### config.mk
export PLATFORM = ihp-sg13g2
export DESIGN_NAME = bin_para_bcd
export DESIGN_NICKNAME = d
export VERILOG_FILES = /design/src/rtl/bin_para_bcd_pkg.sv /design/src/rtl/bin_para_bcd_ajuste.sv /design/src/rtl/bin_para_bcd.sv
export SDC_FILE = /design/constraint.sdc
export NUM_CORES = 1
export LEC_CHECK = 0
export ABC_AREA = 1
export BUFFER_PORTS_ARGS = -buffer_cell sg13g2_buf_2
export CAP_MARGIN = 20
export CORE_MARGIN = 20
export CORE_UTILIZATION = 55
export DETAILED_ROUTE_END_ITERATION = 16
export GPL_ROUTABILITY_DRIVEN = 1
export PLACE_DENSITY = 0.81
export SLEW_MARGIN = 10
export SYNTH_ARGS = -nofsm -noshare
export SYNTH_HDL_FRONTEND = slang
export SYNTH_HIERARCHICAL = 1
export SYNTH_SLANG_ARGS = --single-unit
### constraint.sdc
create_clock -name clk -period 2.4 [get_ports clk]
set_clock_uncertainty 0.15 [all_clocks]
set_input_delay 0.24 -clock clk [delete_from_list [all_inputs] [get_ports clk]]
set_output_delay 0.24 -clock clk [all_outputs]
set_load 0.01 [all_outputs]
### src/rtl/bin_para_bcd_pkg.sv
// ---------------------------------------------------------------------------
// bin_para_bcd_pkg
// Shared definitions for the binary-to-BCD converter that drives the
// five-digit seven-segment display.
//   LIMITE / NBITS : default conversion range and shift-iteration count
//   BLANK / ERRO   : digit codes the display decoder renders as "blank" and
//                    as the error glyph
//   state_t        : converter FSM states
//   ajusta_digito  : the double-dabble "add 3 when >= 5" digit correction
// ---------------------------------------------------------------------------
package bin_para_bcd_pkg;

  // Largest value that fits in five decimal digits.
  localparam int unsigned LIMITE = 32'd99999;

  // Bits needed to represent LIMITE (2^17 = 131072 > 99999).
  localparam int unsigned NBITS = 32'd17;

  // Width of the BCD accumulator: five 4-bit digits.
  localparam int unsigned ACC_W = 32'd20;

  // Digit codes shared with the display decoder.
  localparam logic [3:0] BLANK = 4'd15;
  localparam logic [3:0] ERRO  = 4'd14;

  typedef enum logic [1:0] {
    IDLE  = 2'd0,
    SHIFT = 2'd1,
    DONE  = 2'd2
  } state_t;

  // A BCD digit that is 5 or more would become >= 10 after the next left
  // shift, so it is pre-corrected by +3 to carry into the next digit.
  function automatic logic [3:0] ajusta_digito(input logic [3:0] dig);
    logic [3:0] res;
    if (dig >= 4'd5) begin
      res = dig + 4'd3;
    end else begin
      res = dig;
    end
    return res;
  endfunction

endpackage

### src/rtl/bin_para_bcd_ajuste.sv
// ---------------------------------------------------------------------------
// bcd_ajuste
// Combinational correction of one BCD digit before a double-dabble shift.
//   dig_i : current accumulator digit
//   dig_o : dig_i + 3 when dig_i >= 5, otherwise dig_i unchanged
// ---------------------------------------------------------------------------
module bcd_ajuste
  import bin_para_bcd_pkg::*;
(
  input  logic [3:0] dig_i,
  output logic [3:0] dig_o
);

  // Digit correction ahead of the shift.
  always_comb begin
    dig_o = ajusta_digito(dig_i);
  end

endmodule

### src/rtl/bin_para_bcd.sv
// ---------------------------------------------------------------------------
// bin_para_bcd
// Sequential (shift-and-add-3) binary-to-BCD converter for the five-digit
// display. A request on start is taken only while idle; the value is then
// shifted NBITS times through a 20-bit BCD accumulator and the five digits
// are published together with a one-cycle done pulse. Values above LIMITE
// skip the conversion and publish the error glyph on every digit.
//
// Ports
//   clk      : single clock, rising edge
//   rst      : synchronous, active-high reset
//   start    : conversion request, sampled only in IDLE
//   valor    : 32-bit unsigned value to convert
//   busy     : high while the converter is not IDLE
//   done     : one-cycle pulse, digits/overflow just updated
//   overflow : last accepted valor exceeded LIMITE
//   d1..d5   : registered digits, d1 = units ... d5 = ten-thousands
// ---------------------------------------------------------------------------
module bin_para_bcd #(
  parameter int unsigned LIMITE = bin_para_bcd_pkg::LIMITE,
  parameter int unsigned NBITS  = bin_para_bcd_pkg::NBITS
) (
  input  logic        clk,
  input  logic        rst,
  input  logic        start,
  input  logic [31:0] valor,
  output logic        busy,
  output logic        done,
  output logic        overflow,
  output logic [3:0]  d1,
  output logic [3:0]  d2,
  output logic [3:0]  d3,
  output logic [3:0]  d4,
  output logic [3:0]  d5
);

  import bin_para_bcd_pkg::*;

  // Counter must hold the value NBITS itself.
  localparam int CNT_W  = $clog2(NBITS + 32'd1);
  localparam int WORD_W = 20 + NBITS;

  // FSM state
  state_t state_q;
  state_t state_d;

  // Datapath registers
  logic [NBITS-1:0] sr_q;     // binary shift register
  logic [19:0]      acc_q;    // BCD accumulator, 5 digits
  logic [CNT_W-1:0] cnt_q;    // remaining shift iterations

  // Output registers
  logic        busy_q;
  logic        done_q;
  logic        ovf_q;
  logic [19:0] disp_q;        // {d5,d4,d3,d2,d1}

  // Combinational helpers
  logic              range_err_s;
  logic              last_shift_s;
  logic [19:0]       acc_adj_s;
  logic [WORD_W-1:0] word_sh_s;
  logic [19:0]       acc_sh_s;
  logic [NBITS-1:0]  sr_sh_s;

  // The range check deliberately sees all 32 bits of valor; only the low
  // NBITS bits are ever loaded into the shift path.
  assign range_err_s  = (valor > LIMITE);
  assign last_shift_s = (cnt_q == CNT_W'(1));

  // One correction cell per accumulator digit.
  for (genvar g = 0; g < 5; g++) begin : g_ajuste
    bcd_ajuste u_ajuste (
      .dig_i (acc_q[4*g +: 4]),
      .dig_o (acc_adj_s[4*g +: 4])
    );
  end

  // Accumulator and shift register move left as a single word.
  assign word_sh_s = {acc_adj_s, sr_q} << 1;
  assign acc_sh_s  = word_sh_s[WORD_W-1:NBITS];
  assign sr_sh_s   = word_sh_s[NBITS-1:0];

  // FSM state register.
  always_ff @(posedge clk) begin
    if (rst) begin
      state_q <= IDLE;
    end else begin
      state_q <= state_d;
    end
  end

  // FSM next-state logic.
  always_comb begin
    state_d = state_q;
    case (state_q)
      IDLE: begin
        if (start) begin
          if (range_err_s) begin
            state_d = DONE;
          end else begin
            state_d = SHIFT;
          end
        end else begin
          state_d = IDLE;
        end
      end
      SHIFT: begin
        if (last_shift_s) begin
          state_d = DONE;
        end else begin
          state_d = SHIFT;
        end
      end
      DONE: begin
        state_d = IDLE;
      end
      default: begin
        state_d = IDLE;
      end
    endcase
  end

  // Conversion datapath and display registers. The digits and overflow are
  // written only on the edge that enters DONE, so the display never shows
  // partial accumulator contents.
  always_ff @(posedge clk) begin
    if (rst) begin
      sr_q   <= '0;
      acc_q  <= 20'd0;
      cnt_q  <= '0;
      ovf_q  <= 1'b0;
      disp_q <= {5{BLANK}};
      busy_q <= 1'b0;
      done_q <= 1'b0;
    end else begin
      case (state_q)
        IDLE: begin
          if (start && !range_err_s) begin
            sr_q  <= valor[NBITS-1:0];
            acc_q <= 20'd0;
            cnt_q <= CNT_W'(NBITS);
          end else if (start) begin
            disp_q <= {5{ERRO}};
            ovf_q  <= 1'b1;
          end
        end
        SHIFT: begin
          acc_q <= acc_sh_s;
          sr_q  <= sr_sh_s;
          cnt_q <= cnt_q - CNT_W'(1);
          if (last_shift_s) begin
            disp_q <= acc_sh_s;
            ovf_q  <= 1'b0;
          end
        end
        DONE: begin
          cnt_q <= '0;
        end
        default: begin
          cnt_q <= '0;
        end
      endcase
      // Status flags follow the state being entered so they stay registered.
      busy_q <= (state_d != IDLE);
      done_q <= (state_d == DONE);
    end
  end

  assign busy     = busy_q;
  assign done     = done_q;
  assign overflow = ovf_q;
  assign d1       = disp_q[3:0];
  assign d2       = disp_q[7:4];
  assign d3       = disp_q[11:8];
  assign d4       = disp_q[15:12];
  assign d5       = disp_q[19:16];

endmodule

==> results by group, run 1 <==
Run status
  • Status: finished with violations
  • Violated checks: max-fanout violations

Clocking
  • CTS Buf Count: 17
  • CTS root buf: buf_4
  • CTS tree: built
  • Maximum buffer depth of the clock tree: 2
  • Clk sinks: 66
  • Hold buffers post-CTS: 3
  • Setup repair bufs after CTS: 0
  • H-tree depth: 4
  • Clk Latency, worst-skew pair: 330 ps
  • Post-CTS Resized: 0
  • Clk slew on worst S/H paths: 30 ps

Detailed routing
  • DR vias: 3,251
  • DR pass1 iterations: 5
  • Total Wirelength: 12.14 mm
  • Vias per inst: 5.017
  • Avg WL per Cell: 18.73 um
  • Drt drc: 0
  • Initial DRC count: 130
  • Post-DRT Antenna Nets: 0

Yosys
  • Syn_area_per_cell: 14.26 um2
  • Cells after synthesis: 480
  • Synth warn: 8
  • Post-synthesis cell area: 0.006844 mm2

Critical path
  • Worst setup path class: reg2reg
  • R2R setup slack: 840 ps
  • WP data arrival: 1620 ps
  • Startpoint types: register
  • R2R cell count: 9
  • Worst r2r src: cnt_q[0]
  • CP Capture Type: register
  • CP max FO: 8
  • Critical Path RT: 2460 ps
  • Reg-to-reg endpoint: disp_q[9]

Power
  • Power Dens Cells: 303.8 mW/mm2
  • Peak VDD IR: 0.004610 V
  • Static leakage: 264.2 nW
  • Total power: 2.530 mW

Global routing
  • Antenna violations before repair: 0
  • Vias in the first global route: 3,309
  • Largest net degree at the start of global routing: 17
  • Total GRT Usage: 0.07446
  • Global-route wire length before repair: 19.94 mm
  • Overflow after GRT: 0

Timing
  • Hold Vio Cnt, Final: 0
  • Unrepaired setup endpoints after global routing: false
  • Final setup vio count: 0
  • Setup TNS: 0 ps
  • Final Cycle Share: 0.6515
  • Worst relative slew slack: 0.9019
  • Max Slew Vio Count: 0
  • Pins over their fanout limit: 1
  • Max Clock Freq: 639.6 MHz
  • Fin crit period: 1564 ps
  • Worst Max-Slew Pin Slew: 245.9 ps

Die
  • Initial core utilization: 0.5807
  • Die width: 151.6 um
  • DIE HEIGHT: 151.6 um
  • Core ar.: 0.01179 mm2
  • Tapcell Cnt: 0
  • Boundary pin count: 58
  • Die area: 0.02297 mm2
  • FP Rows: 28

Worst hold path
  • Min-delay worst type: in2reg
  • HP Start: valor[11]
  • Worst hold path depth: 4
  • Worst Hold Endpoint: sr_q[11]

Place
  • Post-DP HPWL: 9.694 mm
  • RD Place Congestion: 0.5004
  • I/O Buffers: 57
  • Dpl cells: 614

Final layout
  • Final std cells w/o fill: 648
  • Share of cells above drive strength 1: 0.2052
  • Core Util, Final: 0.7066
  • Area Growth Syn to Fin: 21.69%
  • N_diodes: 0
  • Final nets: 671
  • FILL cells: 573

Flow run
  • Max-cap violations: 0
[state kept, by name, indices dropped and copies added, names as in the netlist]
name      cells
acc_q        20
disp_q       20
sr_q         17
cnt_q         5
state_q       2
busy          1
overflow      1
[layout make-up]
class                           instances  area [um2]  area share
Multi-Input combinational cell        344        3039      0.3649
Inverter                               45       281.2     0.03377
Clock inverter                         14       76.20    0.009150
Timing Repair Buffer                   96       827.4     0.09935
Tie cell                               66       479.0     0.05752
Clock buffer                           17       391.9     0.04706
Sequential cell                        66        3233      0.3882
[layout by cell type, fill, tap and decap left out, types with 3 or more instances in the layout]
cell,instances
buf_8,16
nand2b_1,17
nor4_2,3
inv_2,5
nand2_1,101
buf_1,36
a21oi_1,52
nor3_1,3
nand2_2,44
buf_2,57
o21ai_1,6
nand3_1,44
inv_4,5
tiehi,66
nor2b_1,18
dlygate4sd3_1,3
dfrbpq_1,66
nor2_1,41
xnor2_1,9
inv_1,49
[power by group]
| part | internal, mW | switching (mW) |
|---|---|---|
| sequential | 1.51 | 0.0110 |
| clock | 0.519 | 0.325 |
| combinational | 0.0686 | 0.0985 |
[how the worst max path moves through the flow]
stage / from / endpoint / slack (ps) / cells past startpoint
floorplan: valor[20] / sr_q[13] / 1080 / 11
global placement: valor[5] / acc_q[12] / 680 / 15
detailed placement: valor[5] / acc_q[15] / 600 / 15
CTS: cnt_q[0] / disp_q[9] / 810 / 9
global route: cnt_q[0] / disp_q[9] / 630 / 9
finish: cnt_q[0] / disp_q[9] / 840 / 9
[metrics by stage]
stage                     cell area [um2]  setup slack, ps  hold slack, ps
after floorplan                      7316             1079           129.1
after global placement               7811            680.4           133.0
after detailed placement             7811            602.8           136.2
after CTS                            8328            810.9           25.79
after global routing                 8328            629.9           31.59
final                                8328            836.4           39.74
[critical path, stage by stage, from the launching register on]
cell,delay (ps)
dfrbpq_1,230
inv_1,60
nor2_1,90
nand3_1,130
nor2_2,130
inv_1,140
buf_1,160
buf_1,170
nand3_1,90
nand3_1,80
[per-layer routing]
metal | up-vias | track usage | wire, um
Metal5 | - | 0 | 0
Metal4 | 0 | 0.0009870 | 305
Metal3 | 65 | 0.1023 | 4533
Metal2 | 1365 | 0.2079 | 7298
Metal1 | 1821 | - | -
No activity file was read; power rests on OpenSTA's default activity.
==> run 2: changes to the inputs <==
Settings changed: ABC_AREA 1 to 0, CORE_UTILIZATION 55 to 52, PLACE_DENSITY 0.81 to 0.8.
Clock period 2.4 ns to 1.4 ns, I/O delays scaled along.
==> run 2 against run 1 <==
Against the previous run: the run still ends with max-fanout violations unresolved; sequential cell count is the same; critical path depth is the same; combinational power grew 20%; first-iteration DRC count grew 74%; critical path type is now in2reg; wire length grew 13%; sequential power grew 64%; critical endpoint is now acc_q[12].
==> results by group, run 2 <==
Final layout
  • N_diodes: 0
  • Area Growth Syn to Fin: 27.35%
  • Post-Layout Inst Area: 0.008709 mm2
  • Final nets: 635
  • FILL cells: 625
  • Seq. cell area: 0.003233 mm2
  • Share of cells above drive strength 1: 0.1781
  • Area of the multi-input gates: 0.003293 mm2
  • Top Registers: acc_q: 20 flops, disp_q: 20 flops, sr_q: 17 flops
  • Commonest cells after routing, fill and taps aside: 66 x dfrbpq_1, 66 x tiehi, 66 x buf_2, 56 x nand2_1, 37 x buf_1

Detailed routing
  • Metal3 WL: 5.654 mm
  • Metal4 wire len: 558 um
  • Vias per inst: 5.560
  • Avg WL per Cell: 22.32 um
  • Initial DRC count: 226
  • DR pass1 iterations: 4
  • Post-DRT Antenna Nets: 0
  • Total Wirelength: 13.66 mm
  • DR vias: 3,403
  • Metal2 wire length: 7.424 mm
  • Drt drc: 0

Global routing
  • Overflow after GRT: 0
  • Largest net degree at the start of global routing: 17
  • Total GRT Usage: 0.07924
  • Antenna violations before repair: 0
  • Vias in the first global route: 3,351
  • Global-route wire length before repair: 21.51 mm

Power
  • Total power: 4.160 mW
  • Peak VDD IR: 0.006329 V
  • Power Dens Cells: 477.7 mW/mm2
  • Static leakage: 287.0 nW

Critical path
  • Worst r2r src: state_q[0]
  • Buf/Inv on CP: 5
  • Crit. Startpoint: valor[14]
  • CP max FO: 8
  • CP Capture Type: register
  • Delay-heaviest family, CP: buffers and inverters
  • Crit path cell chain: dlygate4sd3_1, buf_2, or4_1, o21ai_1, buf_1, a221oi_1, buf_2, buf_2, a21o_1
  • Startpoint types: input pin
  • WP data arrival: 1440 ps
  • Worst setup path class: in2reg
  • Critical Path RT: 1470 ps
  • Most frequent CP cell: buf_2
  • CP max stage cell: dlygate4sd3_1
  • Slowest cell delay on critical path: 360 ps

Clocking
  • CTS root buf: buf_4
  • CTS tree: built
  • H-tree depth: 4
  • Clk slew on worst S/H paths: 30 ps
  • Clk sinks: 66
  • Maximum buffer depth of the clock tree: 2
  • Clk Latency, worst-skew pair: 330 ps
  • CTS Buf Count: 17

Timing
  • Fin crit period: 1373 ps
  • Worst Max-Slew Pin Slew: 322.2 ps
  • Max Clock Freq: 728.1 MHz
  • Pins over their fanout limit: 1
  • Setup TNS: 0 ps
  • Max Slew Vio Count: 0
  • Worst relative slew slack: 0.8715
  • Final Cycle Share: 0.9811
  • Hold Vio Cnt, Final: 0
  • Final setup vio count: 0

Die
  • Tapcell Cnt: 0
  • Core ar.: 0.01252 mm2
  • Initial core utilization: 0.5461
  • Die width: 154.7 um
  • Boundary pin count: 58
  • DIE HEIGHT: 154.7 um
  • Die area: 0.02392 mm2
  • FP Rows: 29

Yosys
  • Synth warn: 8
  • Cells after synthesis: 419
  • Syn_area_per_cell: 16.32 um2
  • Post-synthesis cell area: 0.006838 mm2

Run status
  • Status: finished with violations
  • Violated checks: max-fanout violations

Place
  • RD Place Congestion: 0.5566
  • Cell Area, Placed: 0.007969 mm2
  • I/O Buffers: 57
  • Post-DP HPWL: 10.34 mm

Worst hold path
  • Min-delay worst type: in2reg
  • HP Start: valor[11]

Flow run
  • Max-cap violations: 0
## run 2: routing by layer
layer   vias to the layer above  global-route usage  share of wire
Metal5                        -                   0         0.0015
Metal4                        2           0.0009606          0.041
Metal3                      105              0.1149           0.41
Metal2                     1493              0.2133           0.54
Metal1                     1803                   -              -
## run 2: timing repair
item,4_1_cts,5_1_grt
setup buffers,0,2
endpoints found under the setup margin,1,28
resized for setup,2,2
hold buffers,15,0
hold endpoints to repair,17,0
pin swaps,0,2
## run 2: tightest hold or removal path: stages
cell and delay, ps:
buf_2 60, buf_1 60, nand2_1 30, a21oi_1 60, mux2_1 110
## run 2: worst paths after layout
check / slack, ps / cells after the start / end
hold / removal: 30 / 5 / sr_q[11]
hold reg to reg: 150 / 2 / overflow
setup reg to reg: 100 / 5 / acc_q[5]
setup / recovery: 30 / 9 / acc_q[12]
## run 2: stage by stage
step,worst slack (ps),hold WS (ps),instances,utilization
finish,26.52,27.07,612,0.6955
global route,-13.76,30.46,612,0.6955
CTS,15.97,6.159,610,0.6936
detailed placement,-59.38,148.2,564,0.6363
global placement,-33.22,140.9,564,0.6363
floorplan,172.9,115.0,484,-
## run 2: report_power, final
part / internal (mW) / total (mW) / switching [mW]
Clock: 0.890 / 1.46 / 0.565
Combinational: 0.0880 / 0.200 / 0.112
Sequential: 2.50 / 2.50 / 0.00887
Total: 3.47 / 4.16 / 0.686
## run 2: area by class of cell
type | instances | area share
flip-flops and latches | 66 | 0.3712
tie cells | 66 | 0.05500
repair buffers | 122 | 0.1344
clock buffers | 17 | 0.04500
multi-input cells | 315 | 0.3781
inverters | 12 | 0.007500
clock inverters | 14 | 0.008750
==> run 3: changes to the inputs <==
Settings changed: CTS_CLUSTER_DIAMETER from default to 120, REMOVE_ABC_BUFFERS from default to 1.
==> run 3 against run 2 <==
Against the previous run: design area grew 0.83%; sequential cell count is the same; critical path type unchanged; worst hold slack gained 28 ps; global-route usage grew 0.067 points; critical endpoint is now acc_q[9]; cell count shrank 0.16%; the flow still finishes with violations (max-fanout violations).
==> results by group, run 3 (synthesis results as in run 2) <==
Detailed routing
  • DR pass1 iterations: 4
  • Metal3 WL: 5.143 mm
  • Metal2 wire length: 7.752 mm
  • Total Wirelength: 13.44 mm
  • Avg WL per Cell: 21.99 um
  • Initial DRC count: 177
  • Metal4 wire len: 514 um
  • Post-DRT Antenna Nets: 0
  • DR vias: 3,397
  • Vias per inst: 5.560
  • Drt drc: 0

Final layout
  • Share of cells above drive strength 1: 0.1833
  • Final nets: 634
  • Seq. cell area: 0.003233 mm2
  • Area of the multi-input gates: 0.003304 mm2
  • N_diodes: 0
  • Top Registers: acc_q: 20 flops, disp_q: 20 flops, sr_q: 17 flops
  • Area Growth Syn to Fin: 28.42%
  • Post-Layout Inst Area: 0.008782 mm2
  • FILL cells: 601
  • Commonest cells after routing, fill and taps aside: 66 x dfrbpq_1, 66 x tiehi, 65 x buf_2, 56 x nand2_1, 34 x a21oi_1

Global routing
  • Global-route wire length before repair: 21.75 mm
  • Total GRT Usage: 0.07991
  • Vias in the first global route: 3,501
  • Largest net degree at the start of global routing: 17
  • Overflow after GRT: 0
  • Antenna violations before repair: 0

Clocking
  • Maximum buffer depth of the clock tree: 2
  • CTS tree: built
  • Clk slew on worst S/H paths: 30 ps
  • CTS root buf: buf_4
  • H-tree depth: 4
  • Clk Latency, worst-skew pair: 330 ps
  • CTS Buf Count: 17
  • Clk sinks: 66

Timing
  • Worst relative slew slack: 0.9107
  • Final setup vio count: 0
  • Fin crit period: 1366 ps
  • Fin worst setup slack: 34.14 ps
  • Final Cycle Share: 0.9756
  • Max Clock Freq: 732.1 MHz
  • Pins over their fanout limit: 1
  • Max Slew Vio Count: 0
  • Worst Max-Slew Pin Slew: 223.9 ps
  • Hold Vio Cnt, Final: 0

Critical path
  • Startpoint types: input pin
  • CP max FO: 7
  • Critical Path RT: 1470 ps
  • Worst setup path class: in2reg
  • Crit. Startpoint: valor[9]
  • R2R setup slack: 100 ps
  • WP data arrival: 1430 ps
  • CP Capture Type: register
  • Worst r2r src: cnt_q[0]

Power
  • Switch share: 0.1616
  • Power Dens Cells: 472.9 mW/mm2
  • Peak VDD IR: 0.007768 V
  • NetSw: 671.0 uW
  • Power share of the clock group: 0.347
  • Internal Pwr Total: 3.482 mW
  • Static leakage: 288.8 nW
  • Sequential Power Share: 0.603
  • Comb pwr share: 0.050

Place
  • RD Place Congestion: 0.4895
  • Post-DP HPWL: 10.07 mm
  • I/O Buffers: 57
  • Cell Area, Placed: 0.007982 mm2
  • Worst slack at placement: -10.45 ps

Run status
  • Violated checks: max-fanout violations
  • Status: finished with violations

Worst hold path
  • Min-delay worst type: in2reg
  • HP Start: valor[29]

Die
  • Core ar.: 0.01252 mm2
  • Tapcell Cnt: 0
  • Boundary pin count: 58
  • Initial core utilization: 0.5461
  • DIE HEIGHT: 154.7 um
  • FP Rows: 29
  • Die width: 154.7 um
  • Die area: 0.02392 mm2

Flow run
  • Max-cap violations: 0
[run 3: cell count changes in the layout (fill, tap and decap cells not counted)]
cell	previous run	this run
nor2b_2	1	2
dlygate4sd3_1	15	19
buf_4	5	3
nor2b_1	29	28
and3_1	2	1
and3_2	0	1
nor3_2	0	1
buf_2	66	65
buf_8	16	19
buf_1	37	32
nor3_1	14	13
[run 3: path summary, 6_finish.rpt]
path / to / depth (start not counted)
worst max-delay path: acc_q[9] / 10
worst min-delay path: sr_q[0] / 6
worst max register to register: disp_q[11] / 6
worst min register to register: sr_q[0] / 2
[run 3: worst max-delay path, stage by stage]
cell,delay [ps]
dlygate4sd3_1,350
buf_2,90
nand2_1,70
a21oi_1,80
o21ai_1,70
buf_2,100
a221oi_1,190
buf_8,140
buf_1,90
a21o_1,110
[run 3: metrics by stage]
step	hold slack (ps)	power [mW]	instances	TNS, ps	util
6_report	55.06	4.153	611	0	0.7012
5_1_grt	59.17	4.296	611	-2.312	0.7012
4_1_cts	36.55	4.178	610	0	0.6995
3_5_place_dp	138.3	2.695	560	-35.55	0.6374
3_3_place_gp	139.8	2.692	560	0	0.6374
2_1_floorplan	42.72	2.593	459	-8023	-
[run 3: power by group through the flow]
stage	logic, mW	registers (mW)	clock network, mW
global route	0.229	2.50	1.56
global placement	0.163	2.53	0
CTS	0.199	2.50	1.48
floorplan	0.0606	2.53	0
detailed placement	0.166	2.53	0
finish	0.206	2.50	1.44
[run 3: final cells by class]
type,instances,area share
Tie cell,66,0.05455
Multi-Input combinational cell,315,0.3762
Inverter,12,0.007438
Sequential cell,66,0.3682
Clock inverter,14,0.008678
Clock buffer,17,0.04463
Timing Repair Buffer,121,0.1403
[run 3: routing by layer]
metal / up-vias / part of all wire / global-route usage
Metal2: 1480 / 0.58 / 0.2244
Metal5: - / 0.0019 / 0
Metal4: 4 / 0.038 / 0
Metal3: 108 / 0.38 / 0.1095
Metal1: 1805 / - / -
[run 3: repair_timing]
| item | CTS | global route |
|---|---|---|
| pin swaps | 0 | 1 |
| resized for setup | 1 | 3 |
| hold buffers | 19 | 0 |
| setup buffers | 0 | 1 |
| endpoints found under the setup margin | 2 | 44 |
| hold endpoints to repair | 21 | 0 |
